<file path="config.mk">
export PLATFORM = ihp-sg13g2
export DESIGN_NAME = segment_scan_reader
export DESIGN_NICKNAME = d
export VERILOG_FILES = /design/src/rtl/segment_scan_reader.sv
export SDC_FILE = /design/constraint.sdc
export NUM_CORES = 1
export LEC_CHECK = 0
export BUFFER_PORTS_ARGS = -buffer_cell sg13g2_buf_2
export CAP_MARGIN = 20
export CORE_UTILIZATION = 58
export DETAILED_ROUTE_END_ITERATION = 8
export GPL_TIMING_DRIVEN = 0
export MAX_ROUTING_LAYER = Metal4
export PLACE_DENSITY = 0.8
export SLEW_MARGIN = 40
export SYNTH_ARGS = -nofsm -noshare
export SYNTH_HDL_FRONTEND = slang
export SYNTH_SLANG_ARGS = --single-unit
</file>
<file path="constraint.sdc">
create_clock -name Clk -period 1.3 [get_ports Clk]
set_input_delay 0.065 -clock Clk [delete_from_list [all_inputs] [get_ports Clk]]
set_output_delay 0.065 -clock Clk [all_outputs]
set_load 0.1 [all_outputs]
</file>
<file path="src/rtl/segment_scan_reader.sv">
// Samples a multiplexed active-low 7-segment/anode scan bus, debounces each digit dwell,
// decodes glyphs to hex nibbles and publishes a complete 4-digit frame with a Valid pulse.
module segment_scan_reader #(
  parameter int unsigned STABLE_CYCLES = 4
) (
  input  logic        Clk,
  input  logic        Rst_n,
  input  logic [3:0]  AnIn,
  input  logic [6:0]  SegIn,
  output logic [15:0] Value,
  output logic [3:0]  ErrMask,
  output logic        Valid
);

  localparam logic [7:0] CNT_MAX = 8'(STABLE_CYCLES);

  // Returns {illegal, nibble}; illegal patterns decode to nibble 0.
  function automatic logic [4:0] decodeGlyph(input logic [6:0] seg);
    case (seg)
      7'h40:   decodeGlyph = 5'h00;
      7'h79:   decodeGlyph = 5'h01;
      7'h24:   decodeGlyph = 5'h02;
      7'h30:   decodeGlyph = 5'h03;
      7'h19:   decodeGlyph = 5'h04;
      7'h12:   decodeGlyph = 5'h05;
      7'h02:   decodeGlyph = 5'h06;
      7'h78:   decodeGlyph = 5'h07;
      7'h00:   decodeGlyph = 5'h08;
      7'h10:   decodeGlyph = 5'h09;
      7'h08:   decodeGlyph = 5'h0A;
      7'h03:   decodeGlyph = 5'h0B;
      7'h46:   decodeGlyph = 5'h0C;
      7'h21:   decodeGlyph = 5'h0D;
      7'h06:   decodeGlyph = 5'h0E;
      7'h0E:   decodeGlyph = 5'h0F;
      default: decodeGlyph = 5'h10;
    endcase
  endfunction

  function automatic logic [2:0] digitSelect(input logic [3:0] an);
    case (an)
      4'b1110: digitSelect = 3'b100;
      4'b1101: digitSelect = 3'b101;
      4'b1011: digitSelect = 3'b110;
      4'b0111: digitSelect = 3'b111;
      default: digitSelect = 3'b000;
    endcase
  endfunction

  logic [3:0]  anQ_r, anPrev_r, pendErr_r, seen_r;
  logic [6:0]  segQ_r, segPrev_r;
  logic [7:0]  stableCnt_r;
  logic [15:0] slots_r;

  logic        selecting_s, same_s, capture_s, flush_s;
  logic [2:0]  digitSel_s;
  logic [4:0]  glyph_s;
  logic [7:0]  cntNext_s;
  logic [3:0]  capMask_s, seenNext_s, errNext_s;
  logic [15:0] slotsNext_s;

  assign digitSel_s  = digitSelect(anQ_r);
  assign selecting_s = digitSel_s[2];
  assign same_s      = ({anQ_r, segQ_r} == {anPrev_r, segPrev_r});
  assign glyph_s     = decodeGlyph(segQ_r);
  assign flush_s     = (seen_r == 4'b1111);

  // Dwell counter: reload on change, clear on idle, saturate at the threshold.
  always_comb begin
    cntNext_s = 8'd0;
    if (!selecting_s) begin
      cntNext_s = 8'd0;
    end else if (!same_s) begin
      cntNext_s = 8'd1;
    end else if (stableCnt_r >= CNT_MAX) begin
      cntNext_s = CNT_MAX;
    end else begin
      cntNext_s = stableCnt_r + 8'd1;
    end
  end

  // Capture bookkeeping; a capture on the flush cycle starts the next frame.
  always_comb begin
    capture_s   = selecting_s && (cntNext_s == CNT_MAX) && (stableCnt_r != CNT_MAX);
    capMask_s   = capture_s ? (4'b0001 << digitSel_s[1:0]) : 4'b0000;
    seenNext_s  = (flush_s ? 4'b0000 : seen_r) | capMask_s;
    errNext_s   = ((flush_s ? 4'b0000 : pendErr_r) & ~capMask_s)
                | (glyph_s[4] ? capMask_s : 4'b0000);
    slotsNext_s = slots_r;
    for (int k = 0; k < 4; k++) begin
      if (capMask_s[k]) begin
        slotsNext_s[4*k +: 4] = glyph_s[3:0];
      end else begin
        slotsNext_s[4*k +: 4] = slots_r[4*k +: 4];
      end
    end
  end

  // All state, including the registered outputs.
  always_ff @(posedge Clk) begin
    if (!Rst_n) begin
      anQ_r       <= 4'h0;
      segQ_r      <= 7'h00;
      anPrev_r    <= 4'h0;
      segPrev_r   <= 7'h00;
      stableCnt_r <= 8'd0;
      slots_r     <= 16'h0000;
      pendErr_r   <= 4'h0;
      seen_r      <= 4'h0;
      Value       <= 16'h0000;
      ErrMask     <= 4'h0;
      Valid       <= 1'b0;
    end else begin
      anQ_r       <= AnIn;
      segQ_r      <= SegIn;
      anPrev_r    <= anQ_r;
      segPrev_r   <= segQ_r;
      stableCnt_r <= cntNext_s;
      slots_r     <= slotsNext_s;
      pendErr_r   <= errNext_s;
      seen_r      <= seenNext_s;
      Value       <= flush_s ? slots_r : Value;
      ErrMask     <= flush_s ? pendErr_r : ErrMask;
      Valid       <= flush_s;
    end
  end

endmodule

</file>
==> summary by stage, run 1 <==
Pwr
Across the VDD grid, the largest voltage drop is 8.31 mV. Power spread over the standard cell area amounts to between 500 and 600 nW/um^2. The leakage component of the power is 185 nW. Of the total power, the share spent switching nets is 0.154. Of the total power, registers draw 0.624.

The internal power summed over all cells is 4.02 mW. Of the total power, combinational logic draws 0.055. For this design the total switching power over the nets is 0.733 mW. The part of the power in the clock network is 0.321.

Layout
The layout cell share with drive strength beyond 1 is 0.220. Compared with the post-synthesis result, the final layout area differs by 33.6%. Leaving out fill and tap cells, the most frequent cell in the layout is tiehi. For this run, the number of standard cells in the final layout without fillers is 508.

After the last flow step, the layout net total stands at ~500. In the layout the commonest cells are 70 x tiehi, 61 x dfrbpq_1, 42 x buf_2, 42 x and2_1, 37 x buf_1. The final instance area is 8100 sq um. The number of diodes added for antenna fixing is 0. The fill cell total of the finished layout is 356.

Global route
The wire length of the first global-routing pass is 17.1 mm. The sum of overflow across all layers after global routing is 0. The maximum number of pins on one net before global-route repair is 17. The initial antenna violation count was 0.

The number of global-route vias before repair came to ~2700. Across every metal layer, demand over resource in global routing totals 0.111.

Yosys
The number of synthesized register bits is 70. Counting distinct cell types in the post-synthesis netlist gives 34. The sequential cell area fraction in the yosys report is 0.565. A synthesized cell averages around 19 sq um.

Of the post-synthesis cell area, the dominant cell type holds 0.565. Ranked by total cell area, the synthesized netlist is headed by dfrbpq_1 57%, and2_1 6.3%, mux2_1 6.0%, a21oi_1 3.1%, nand2_1 3.0%. The gate count after technology mapping is 323. The synthesized netlist occupies a cell area of slightly above 6000 sq um. The largest area contributor in the synthesized netlist is dfrbpq_1. The total of warnings raised by yosys is 1.

STA
For the pin with the worst max-slew slack, the measured transition is about 0.25 ns. Derived from the worst setup path, the maximum achievable clock frequency is slightly below 0.8 GHz. For the finished layout, the period the worst path requires is 1.30 ns. The total setup violations reported at the end of the flow is 0. The final worst-path cycle share is 1.00. The hold violation count in the final report came to 0. The worst pin sits at a relative slew slack of 0.902. Setup repair after global routing could not meet its margin everywhere. The count of final max-slew check failures was 0. The post-route worst hold slack is 0.0215 ns. The worst setup skew after layout is roughly 0.0026 ns. The max-fanout violation count came to 1.

Setup path
Counting buffers and inverters, the worst setup path is 8 cells deep. In this run the worst path has a maximum fanout of 8. The critical path's largest stage delay is 0.22 ns. For this design, the slowest cell found on the critical path is dfrbpq_2.

The data arrival time of the critical path is 1.50 ns. The worst register-to-register path ends at slots_r[6]. Walking the worst path, the cells encountered are xnor2_1 > nand4_1 > nor2_2 > nand3_1 > buf_4 > buf_8 > nand2b_1 > a21oi_1. The kind of launch point of the worst setup path is a flop. The critical path is of the reg -> reg type. The critical path buffer and inverter count is 2. In this run the critical register-to-register path is launched from segQ_r[5]. The flop-to-flop setup slack is between 0.0005 and 0.0006 ns. The number of cells on the worst reg-to-reg path is 8. STA classifies the critical path endpoint as a flop. The data required time at the worst endpoint is about 1.5 ns.

Among cell families on the critical path, the largest total delay comes from simple AND/OR/NAND/NOR gates.

Drt
The violation count after the first detailed-routing iteration is 230. The number of iterations in the first detailed-routing pass is 4. The detail route stage leaves a number of antenna-violating nets equal to 0.

After detailed routing, the number of remaining DRC violations is 0. The detailed-route wire length per cell is 21.7 um. After detailed routing, the number of vias per cell comes to ~5.4. Wires add up to 11.0 mm. The count of vias placed by the detailed router is 2749.

Clock network
TritonCTS built the clock tree. The tree is rooted in a buf_4. The number of buffers created by CTS is 17. Counting every sink on the clock net gives 70. The latest clock arrival within the worst-skew pair is 0.33 ns. CTS built an H-tree with a depth of 4. The clock passes through at most 2 buffers. Clock-pin slew was measured on the worst setup and hold paths at roughly 0.030 ns.

Floorplanning
The height of the die is 137 um. The die covers 18800 sq um. The number of tap cells inserted is 0. The initial core utilization is 0.607.

The number of top-level design ports is 34. The total area inside the core boundary comes to 10000 sq um. The row count is 26. From left edge to right edge, the die measures between 100 and 150 um.

Place
The count of buffers added on input and output ports is 32. Detailed placement ended at an HPWL of 7.68 mm. The number of placed instances, taps included, is approximately 440.

The placer congestion estimate is 0.598. After detailed placement, the total cell area comes to 7000 sq um.

Outcome
The run finished, with violations left. The checks that failed: max-fanout violations.

Run
The number of violations of the max-capacitance limit is 0.

Worst hold path
The path class of the tightest hold or removal check is in -> reg. The worst hold path terminates at slots_r[12]. Along the worst hold path, the cell count comes to 3. The source of the worst hold timing path is Rst_n.
-- registers in the layout, indices dropped and copies added, names as in the netlist --
| name | cells |
|---|---|
| Valid | 1 |
| pendErr_r | 4 |
| stableCnt_r | 3 |
| anQ_r | 4 |
| seen_r | 4 |
| Value | 16 |
| ErrMask | 4 |
| slots_r | 16 |
| segQ_r | 7 |
| segPrev_r | 7 |
| anPrev_r | 4 |
-- area by class of cell --
type	instances	area, sq um	area share
multi-input combinational	221	2390	0.295
sequential	70	3450	0.425
clock inverter	10	54.4	0.00672
timing repair buffer	89	991	0.122
buffer	21	269	0.0331
inverter	10	56.2	0.00694
clock buffer	17	392	0.0484
tie	70	508	0.0627
-- layer usage --
layer | track usage | wire length [um] | vias up
Metal5 | - | 0 | -
Metal4 | 0.00441 | 546 | 0
Metal3 | 0.114 | 4180 | 114
Metal2 | 0.214 | 6290 | 1205
Metal1 | - | - | 1430
-- repair_timing --
action | CTS | global route
setup buffers | 17 | 12
endpoints found under the setup margin | 24 | 27
endpoints found under the hold margin | 11 | 0
hold buffers | 11 | 0
pin swaps | 11 | 24
resized for setup | 16 | 39
-- synth_stat cells --
cell type / count
and2_1: 42
tiehi: 1
nand2b_2: 1
a21oi_2: 4
nand2_2: 4
and3_1: 1
nand3_1: 5
a21oi_1: 21
a21o_1: 1
buf_8: 5
or2_1: 1
nor3_2: 1
nand3b_1: 4
xnor2_1: 9
a22oi_1: 3
mux2_1: 20
nor2_1: 15
buf_1: 10
nand4_1: 11
buf_2: 2
o21ai_1: 10
inv_1: 9
and4_1: 2
buf_4: 4
nand2b_1: 15
inv_2: 1
dfrbpq_1: 70
nor2_2: 2
xor2_1: 5
nor3_1: 7
a221oi_1: 1
nor4_1: 5
nor2b_1: 6
nand2_1: 25
-- how the worst max path moves through the flow --
stage	from	to
5_1_grt	segQ_r[5]	slots_r[5]
2_1_floorplan	anQ_r[3]	slots_r[10]
6_report	segQ_r[5]	slots_r[6]
3_3_place_gp	segQ_r[1]	pendErr_r[0]
3_5_place_dp	segQ_r[1]	pendErr_r[1]
4_1_cts	stableCnt_r[0]	slots_r[0]
-- logic make-up after synthesis --
group	count (synthesis)	share of synthesized area
flip-flops	70	0.565
AO/OA/AOI/OAI	40	0.0658
AND/OR/NAND/NOR	147	0.221
other	1	0.00120
buffers and inverters	31	0.0532
XOR/XNOR	14	0.0335
multiplexers	20	0.0598
-- power by group through the flow --
stage / registers, mW / logic [mW] / clock network, mW
after floorplan: 2.99 / 0.139 / 0
after global placement: 2.99 / 0.179 / 0
after detailed placement: 2.99 / 0.194 / 0
after CTS: 2.96 / 0.228 / 1.55
after global routing: 2.97 / 0.287 / 1.65
final: 2.97 / 0.260 / 1.53
-- tightest hold or removal path, stage by stage --
cell	delay, ns
buf_1	0.13
inv_1	0.08
a21oi_1	0.04
-- through the flow --
step                      worst slack, ns  utilization  TNS (ns)  total power, mW
final                            0.000503        0.810         0             4.75
after global routing              -0.0915        0.810     -1.01             4.91
after CTS                         0.00665        0.782         0             4.74
after detailed placement           -0.212        0.700     -2.67             3.18
after global placement            -0.0129        0.686   -0.0330             3.17
after floorplan                     0.197            -         0             3.12
Note: power is estimated with default switching activity, not from simulation.
==> inputs of run 2 (changes only) <==
Settings changed: PLACE_DENSITY 0.8 to 0.81.
==> summary by stage, run 2 (same netlist as run 1, synthesis figures left out) <==
Pwr
The net switching power is 0.729 mW (was 0.733 mW). The part of the power in the clock network came to 0.322 (was 0.321). The proportion of power drawn by flip-flops and latches is 0.625 (was 0.624). The total power after layout is 4.74 mW (was 4.75 mW). The maximum ir drop on the vdd rail is 6.86 mV (was 8.31 mV). The switching share of power is 0.154 (about the same).

The internal power summed over all cells is 4.02 mW (about the same). The power share of the combinational group is 0.052 (was 0.055). The leakage component of the power is 188 nW (was 185 nW). The total power divided by cell area is 589 nW/um^2 (was 587 nW/um^2).

Global route
The initial antenna violation count is 0 (unchanged). The number of global-route vias before repair is 2694 (was 2734). The sum of overflow across all layers after global routing came to 0 (unchanged).

The maximum number of pins on one net before global-route repair is 17 (unchanged). The global-route total usage across every layer is 0.110 (was 0.111). The wire length of the first global-routing pass came to 16.7 mm (was 17.1 mm).

Setup path
Cells along the critical path: xnor2_1 > nand4_1 > nor2_2 > nand3_1 > buf_4 > buf_8 > nand2b_1 > a21oi_1 (unchanged). The data required time at the worst endpoint came to 1.51 ns (was 1.50 ns). The cell with the biggest individual delay on the critical path is dfrbpq_2 (unchanged). The worst-path maximum fanout is 8 (unchanged). The kind of launch point of the worst setup path is a flop (unchanged). The endpoint kind of the worst setup timing path is a flop (unchanged).

The critical path's largest stage delay is 0.20 ns (was 0.22 ns). The category of the critical setup timing path is reg -> reg (unchanged). The data arrival time of the critical path is 1.49 ns (was 1.50 ns). The cell count of the worst reg-to-reg path came to 8 (unchanged).

Outcome
Violations in the final reports: max-fanout violations (unchanged). Run status: finished, violations left (unchanged).

Worst hold path
The number of cells on the worst hold path is 3 (unchanged). The worst hold path class is in -> reg (unchanged).

STA
The final worst-path cycle share came to 0.991 (was 1.00). The setup TNS after final layout is 0 ns (unchanged). The post-route worst hold slack came to 0.255 ns (was 0.0215 ns). The minimum setup slack in the final design came to 0.0123 ns (was 0.000503 ns). The pin slew with the least headroom to its limit was 0.229 ns (was 0.247 ns).

The worst relative slew slack is 0.909 (was 0.902). The count of final max-slew check failures was 0 (unchanged). The worst setup skew after layout is 0.00686 ns (was 0.00256 ns). The hold violation count in the final report is 0 (unchanged). Unrepaired setup endpoints after global routing: true (unchanged). The time the final worst path needs with I/O delays and setup is 1.29 ns (was 1.30 ns). The max-fanout violation count is 1 (unchanged). The total setup violations reported at the end of the flow came to 0 (unchanged). The maximum operating frequency is 0.777 GHz (was 0.770 GHz).

Floorplanning
The initial core utilization is 0.607 (unchanged). The number of tap cells inserted came to 0 (unchanged). The area inside the core boundary is 10000 sq um (unchanged). The die span in x came to 137 um (unchanged).

The height of the die is 137 um (unchanged). The row count is 26 (unchanged). The number of top-level design ports came to 34 (unchanged).

The floorplan die area is 18800 sq um (unchanged).

Layout
Registers with the most flip-flops: Value: 16 flops, slots_r: 16 flops (unchanged). The number of nets at the end of the flow is 505 (was 513). The area growth from synthesis to layout is 32.7% (was 33.6%).

The number of cells in the finished layout apart from fillers came to 500 (was 508). The fill cell total of the finished layout is 359 (was 356). The final core area utilization is 0.805 (was 0.810).

The final instance area is 8050 sq um (was 8100 sq um). The number of diodes added for antenna fixing is 0 (unchanged). The layout cell share with drive strength beyond 1 is 0.224 (was 0.220).

The area of the multi-input gates came to 2390 sq um (about the same). The commonest non-fill, non-tap cell in the layout is tiehi (unchanged). The area occupied by registers was 3440 sq um (was 3450 sq um). Leading cell types in the layout, fill and taps excluded: 70 x tiehi, 62 x dfrbpq_1, 42 x and2_1 (was 70 x tiehi, 61 x dfrbpq_1, 42 x buf_2, 42 x and2_1, 37 x buf_1).

Clock network
The number of buffers created by CTS is 17 (unchanged). The maximum clock path buffer count came to 2 (unchanged). The latest clock arrival within the worst-skew pair is 0.33 ns (about the same).

The root buffer selected by CTS is buf_4 (unchanged). The clock sink count is 70 (unchanged). The CTS tree is done (unchanged). The maximum level of the CTS H-tree came to 4 (unchanged). The clock-pin slew reported for the worst setup and hold paths after clock tree synthesis came to 0.03 ns (about the same).

Drt
The number of iterations in the first detailed-routing pass was 6 (was 4). The number of antenna-violating nets in the routed design came to 0 (unchanged). The count of vias placed by the detailed router is 2577 (was 2749). The detailed-route wire length per cell is 20.7 um (was 21.7 um). The average vias per placed instance is 5.15 (was 5.41).

The routed wire length is 10.4 mm (was 11.0 mm). The remaining design rule violation count is 0 (unchanged). The violation count after the first detailed-routing iteration is 194 (was 230).

Place
The placer congestion estimate was 0.585 (was 0.598). The count of input and output buffers is 32 (unchanged). The placed cell count is 444 (unchanged). The post-placement setup slack is -0.234 ns (was -0.212 ns). The cell area reported after detailed placement is 7000 sq um (unchanged). The total half-perimeter wirelength after legalization and detailed placement was 7.40 mm (was 7.68 mm).

Run
The number of violations of the max-capacitance limit is 0 (unchanged).
run 2: cell types whose count changed in the layout (fill, tap and decap cells not counted), sizes merged:
cell	previous run	this run
buf	116	107
dlygate4sd3	11	12
run 2: metal layers:
metal,vias up,routed length [um],GRT usage
Metal1,1418,-,-
Metal2,1123,6050,0.212
Metal3,36,4100,0.113
Metal4,0,208,0.00294
Metal5,-,0,-
run 2: path summary, 6_finish.rpt:
kind,end,start,slack [ns]
max,slots_r[5],segQ_r[3],0.01
min,segQ_r[5],SegIn[5],0.26
max reg2reg,slots_r[5],segQ_r[3],0.01
min reg2reg,slots_r[14],slots_r[14],0.29
run 2: cell type report:
cell class,instances,area share
flip-flops and latches,70,0.428
multi-input cells,221,0.297
repair buffers,81,0.116
tie cells,70,0.0631
clock buffers,17,0.0487
plain buffers,21,0.0333
inverters,10,0.00744
clock inverters,10,0.00676
run 2: what timing repair did:
action / CTS / global route
pin swaps: 5 / 25
hold endpoints to repair: 13 / 0
resized for setup: 14 / 38
setup endpoints to repair: 24 / 27
hold buffers: 12 / 0
setup buffers: 8 / 11
run 2: worst max-delay path: cells and delay by family (launching register included):
family / cells / cell delay [ns]
buf+inv: 2 / 0.21
compound gates: 1 / 0.07
simple gates: 4 / 0.55
flops: 1 / 0.20
xor+xnor: 1 / 0.12
run 2: power groups by stage:
stage | clock network, mW | logic [mW] | registers, mW
floorplan | 0 | 0.139 | 2.99
global placement | 0 | 0.178 | 2.99
detailed placement | 0 | 0.192 | 2.99
CTS | 1.56 | 0.228 | 2.96
global route | 1.66 | 0.274 | 2.97
finish | 1.53 | 0.249 | 2.97
==> inputs of run 3 (changes only) <==
Settings changed: CORE_ASPECT_RATIO set to 1.1.
==> summary by stage, run 3 (same netlist as run 1, synthesis figures left out) <==
Drt
The remaining design rule violation count is 0 (unchanged). The average vias per placed instance is 5.35 (was 5.15). The violation count after the first detailed-routing iteration is 252 (was 194). The number of iterations in the first detailed-routing pass is 4 (was 6).

The routed wire length came to 10.8 mm (was 10.4 mm). The count of vias placed by the detailed router was 2681 (was 2577). The number of antenna-violating nets in the routed design came to 0 (unchanged). The detailed-route wire length per cell is 21.6 um (was 20.7 um).

Layout
Registers with the most flip-flops: Value: 16 flops, slots_r: 16 flops (unchanged). The final core area utilization was 0.777 (was 0.805). The commonest non-fill, non-tap cell in the layout is tiehi (unchanged).

The fill cell total of the finished layout is 403 (was 359). The area growth from synthesis to layout is 31.4% (was 32.7%). The number of nets at the end of the flow was 506 (was 505). Leading cell types in the layout, fill and taps excluded: 70 x tiehi, 62 x dfrbpq_1, 42 x and2_1 (unchanged). The number of diodes added for antenna fixing is 0 (unchanged). The layout cell share with drive strength beyond 1 came to 0.208 (was 0.224).

Floorplanning
The number of tap cells inserted was 0 (unchanged). The initial core utilization is 0.591 (was 0.607). The die span in x is 133 um (was 137 um). The area inside the core boundary is 10300 sq um (was 10000 sq um). The number of top-level design ports is 34 (unchanged). The floorplan die area came to 18900 sq um (was 18800 sq um). The row count is 28 (was 26). The height of the die was 142 um (was 137 um).

Pwr
The maximum ir drop on the vdd rail is 4.84 mV (was 6.86 mV). The total power divided by cell area is 596 nW/um^2 (was 589 nW/um^2). The leakage component of the power is 205 nW (was 188 nW).

STA
The total setup violations reported at the end of the flow is 0 (unchanged). The pin slew with the least headroom to its limit is 0.223 ns (was 0.229 ns). The time the final worst path needs with I/O delays and setup came to 1.29 ns (about the same). The hold violation count in the final report is 0 (unchanged).

The max-fanout violation count came to 1 (unchanged). The worst setup skew after layout is 0.00389 ns (was 0.00686 ns). The maximum operating frequency came to 0.775 GHz (was 0.777 GHz). The final worst-path cycle share is 0.993 (was 0.991). The worst relative slew slack is 0.911 (was 0.909).

The minimum setup slack in the final design is 0.00907 ns (was 0.0123 ns). Unrepaired setup endpoints after global routing: true (unchanged). The count of final max-slew check failures is 0 (unchanged).

Run
The number of violations of the max-capacitance limit came to 0 (unchanged).

Global route
The wire length of the first global-routing pass is 17.2 mm (was 16.7 mm). The initial antenna violation count is 0 (unchanged). The global-route total usage across every layer was 0.117 (was 0.110). The sum of overflow across all layers after global routing is 0 (unchanged). The number of global-route vias before repair is 2748 (was 2694). The maximum number of pins on one net before global-route repair is 17 (unchanged).

Worst hold path
The source of the worst hold timing path was SegIn[5] (unchanged). The worst hold path class was in -> reg (unchanged).

Setup path
The category of the critical setup timing path is reg -> reg (unchanged). The startpoint of the most critical setup path is segQ_r[5] (was segQ_r[3]). The worst-path maximum fanout was 8 (unchanged). The data arrival time of the critical path is 1.49 ns (about the same). The data required time at the worst endpoint is 1.50 ns (was 1.51 ns).

The kind of launch point of the worst setup path is a flop (unchanged). The endpoint kind of the worst setup timing path is a flop (unchanged). The source of the worst register-to-register timing path is segQ_r[5] (was segQ_r[3]).

Place
The post-placement setup slack is -0.194 ns (was -0.234 ns). The count of input and output buffers is 32 (unchanged). The placer congestion estimate came to 0.590 (was 0.585). The total half-perimeter wirelength after legalization and detailed placement came to 7.61 mm (was 7.40 mm).

Clock network
The CTS tree is done (unchanged). The number of buffers created by CTS is 17 (unchanged). The root buffer selected by CTS is buf_4 (unchanged). The latest clock arrival within the worst-skew pair was 0.33 ns (about the same).

The clock sink count is 70 (unchanged). The maximum level of the CTS H-tree came to 4 (unchanged). The maximum clock path buffer count is 2 (unchanged). The clock-pin slew reported for the worst setup and hold paths after clock tree synthesis is 0.03 ns (about the same).

Outcome
Violations in the final reports: max-fanout violations (unchanged). Run status: finished, violations left (unchanged).
run 3: cell count changes in the layout (fill, tap and decap cells not counted), sizes merged:
cell	delta
buf	+1
run 3: through the flow:
step	hold slack [ns]	instances	power [mW]	instance area [sq um]	TNS [ns]
global placement	0.220	424	3.17	6860	-0.0622
finish	0.260	501	4.76	7970	0
CTS	0.238	494	4.77	7780	0
detailed placement	0.220	444	3.18	7000	-2.31
global route	0.232	501	4.93	7970	-0.723
floorplan	0.156	392	3.12	6570	0
run 3: layout make-up:
type,instances,area (sq um),area share
Multi-Input combinational cell,221,2350,0.295
Buffer,21,269,0.0337
Tie cell,70,508,0.0637
Sequential cell,70,3440,0.432
Clock buffer,17,392,0.0491
Inverter,10,56.2,0.00705
Timing Repair Buffer,82,900,0.113
Clock inverter,10,54.4,0.00683
run 3: timing repair:
action | in CTS | in global routing
gates resized for setup | 12 | 28
hold buffers | 12 | 0
setup endpoints to repair | 24 | 27
setup buffers | 11 | 11
gates cloned | 0 | 0
pin swaps | 9 | 17
hold endpoints to repair | 14 | 0
run 3: path summary, 6_finish.rpt:
kind / end / cells after the start / slack (ns)
max reg2reg: slots_r[15] / 9 / 0.009
max: slots_r[15] / 9 / 0.009
min: segQ_r[5] / 3 / 0.26
min reg2reg: slots_r[7] / 2 / 0.30
run 3: report_power, final:
| part | internal (mW) | total, mW | switching [mW] |
|---|---|---|---|
| clock network | 0.949 | 1.54 | 0.592 |
| logic | 0.114 | 0.248 | 0.134 |
| registers | 2.95 | 2.97 | 0.0165 |
run 3: metal layers:
metal	vias up	global-route usage	wire length, um
Metal1	1413	-	-
Metal5	-	-	0
Metal2	1171	0.245	6220
Metal3	97	0.109	4060
Metal4	0	0.00128	554
run 3: critical path: stages, from the launching register on:
cell and delay (ns):
dfrbpq_2 0.21, buf_8 0.08, buf_4 0.10, nand2b_2 0.06, nor4_2 0.19, a22oi_1 0.13
o21ai_1 0.08, buf_2 0.14, nand2_1 0.07, a21oi_1 0.10
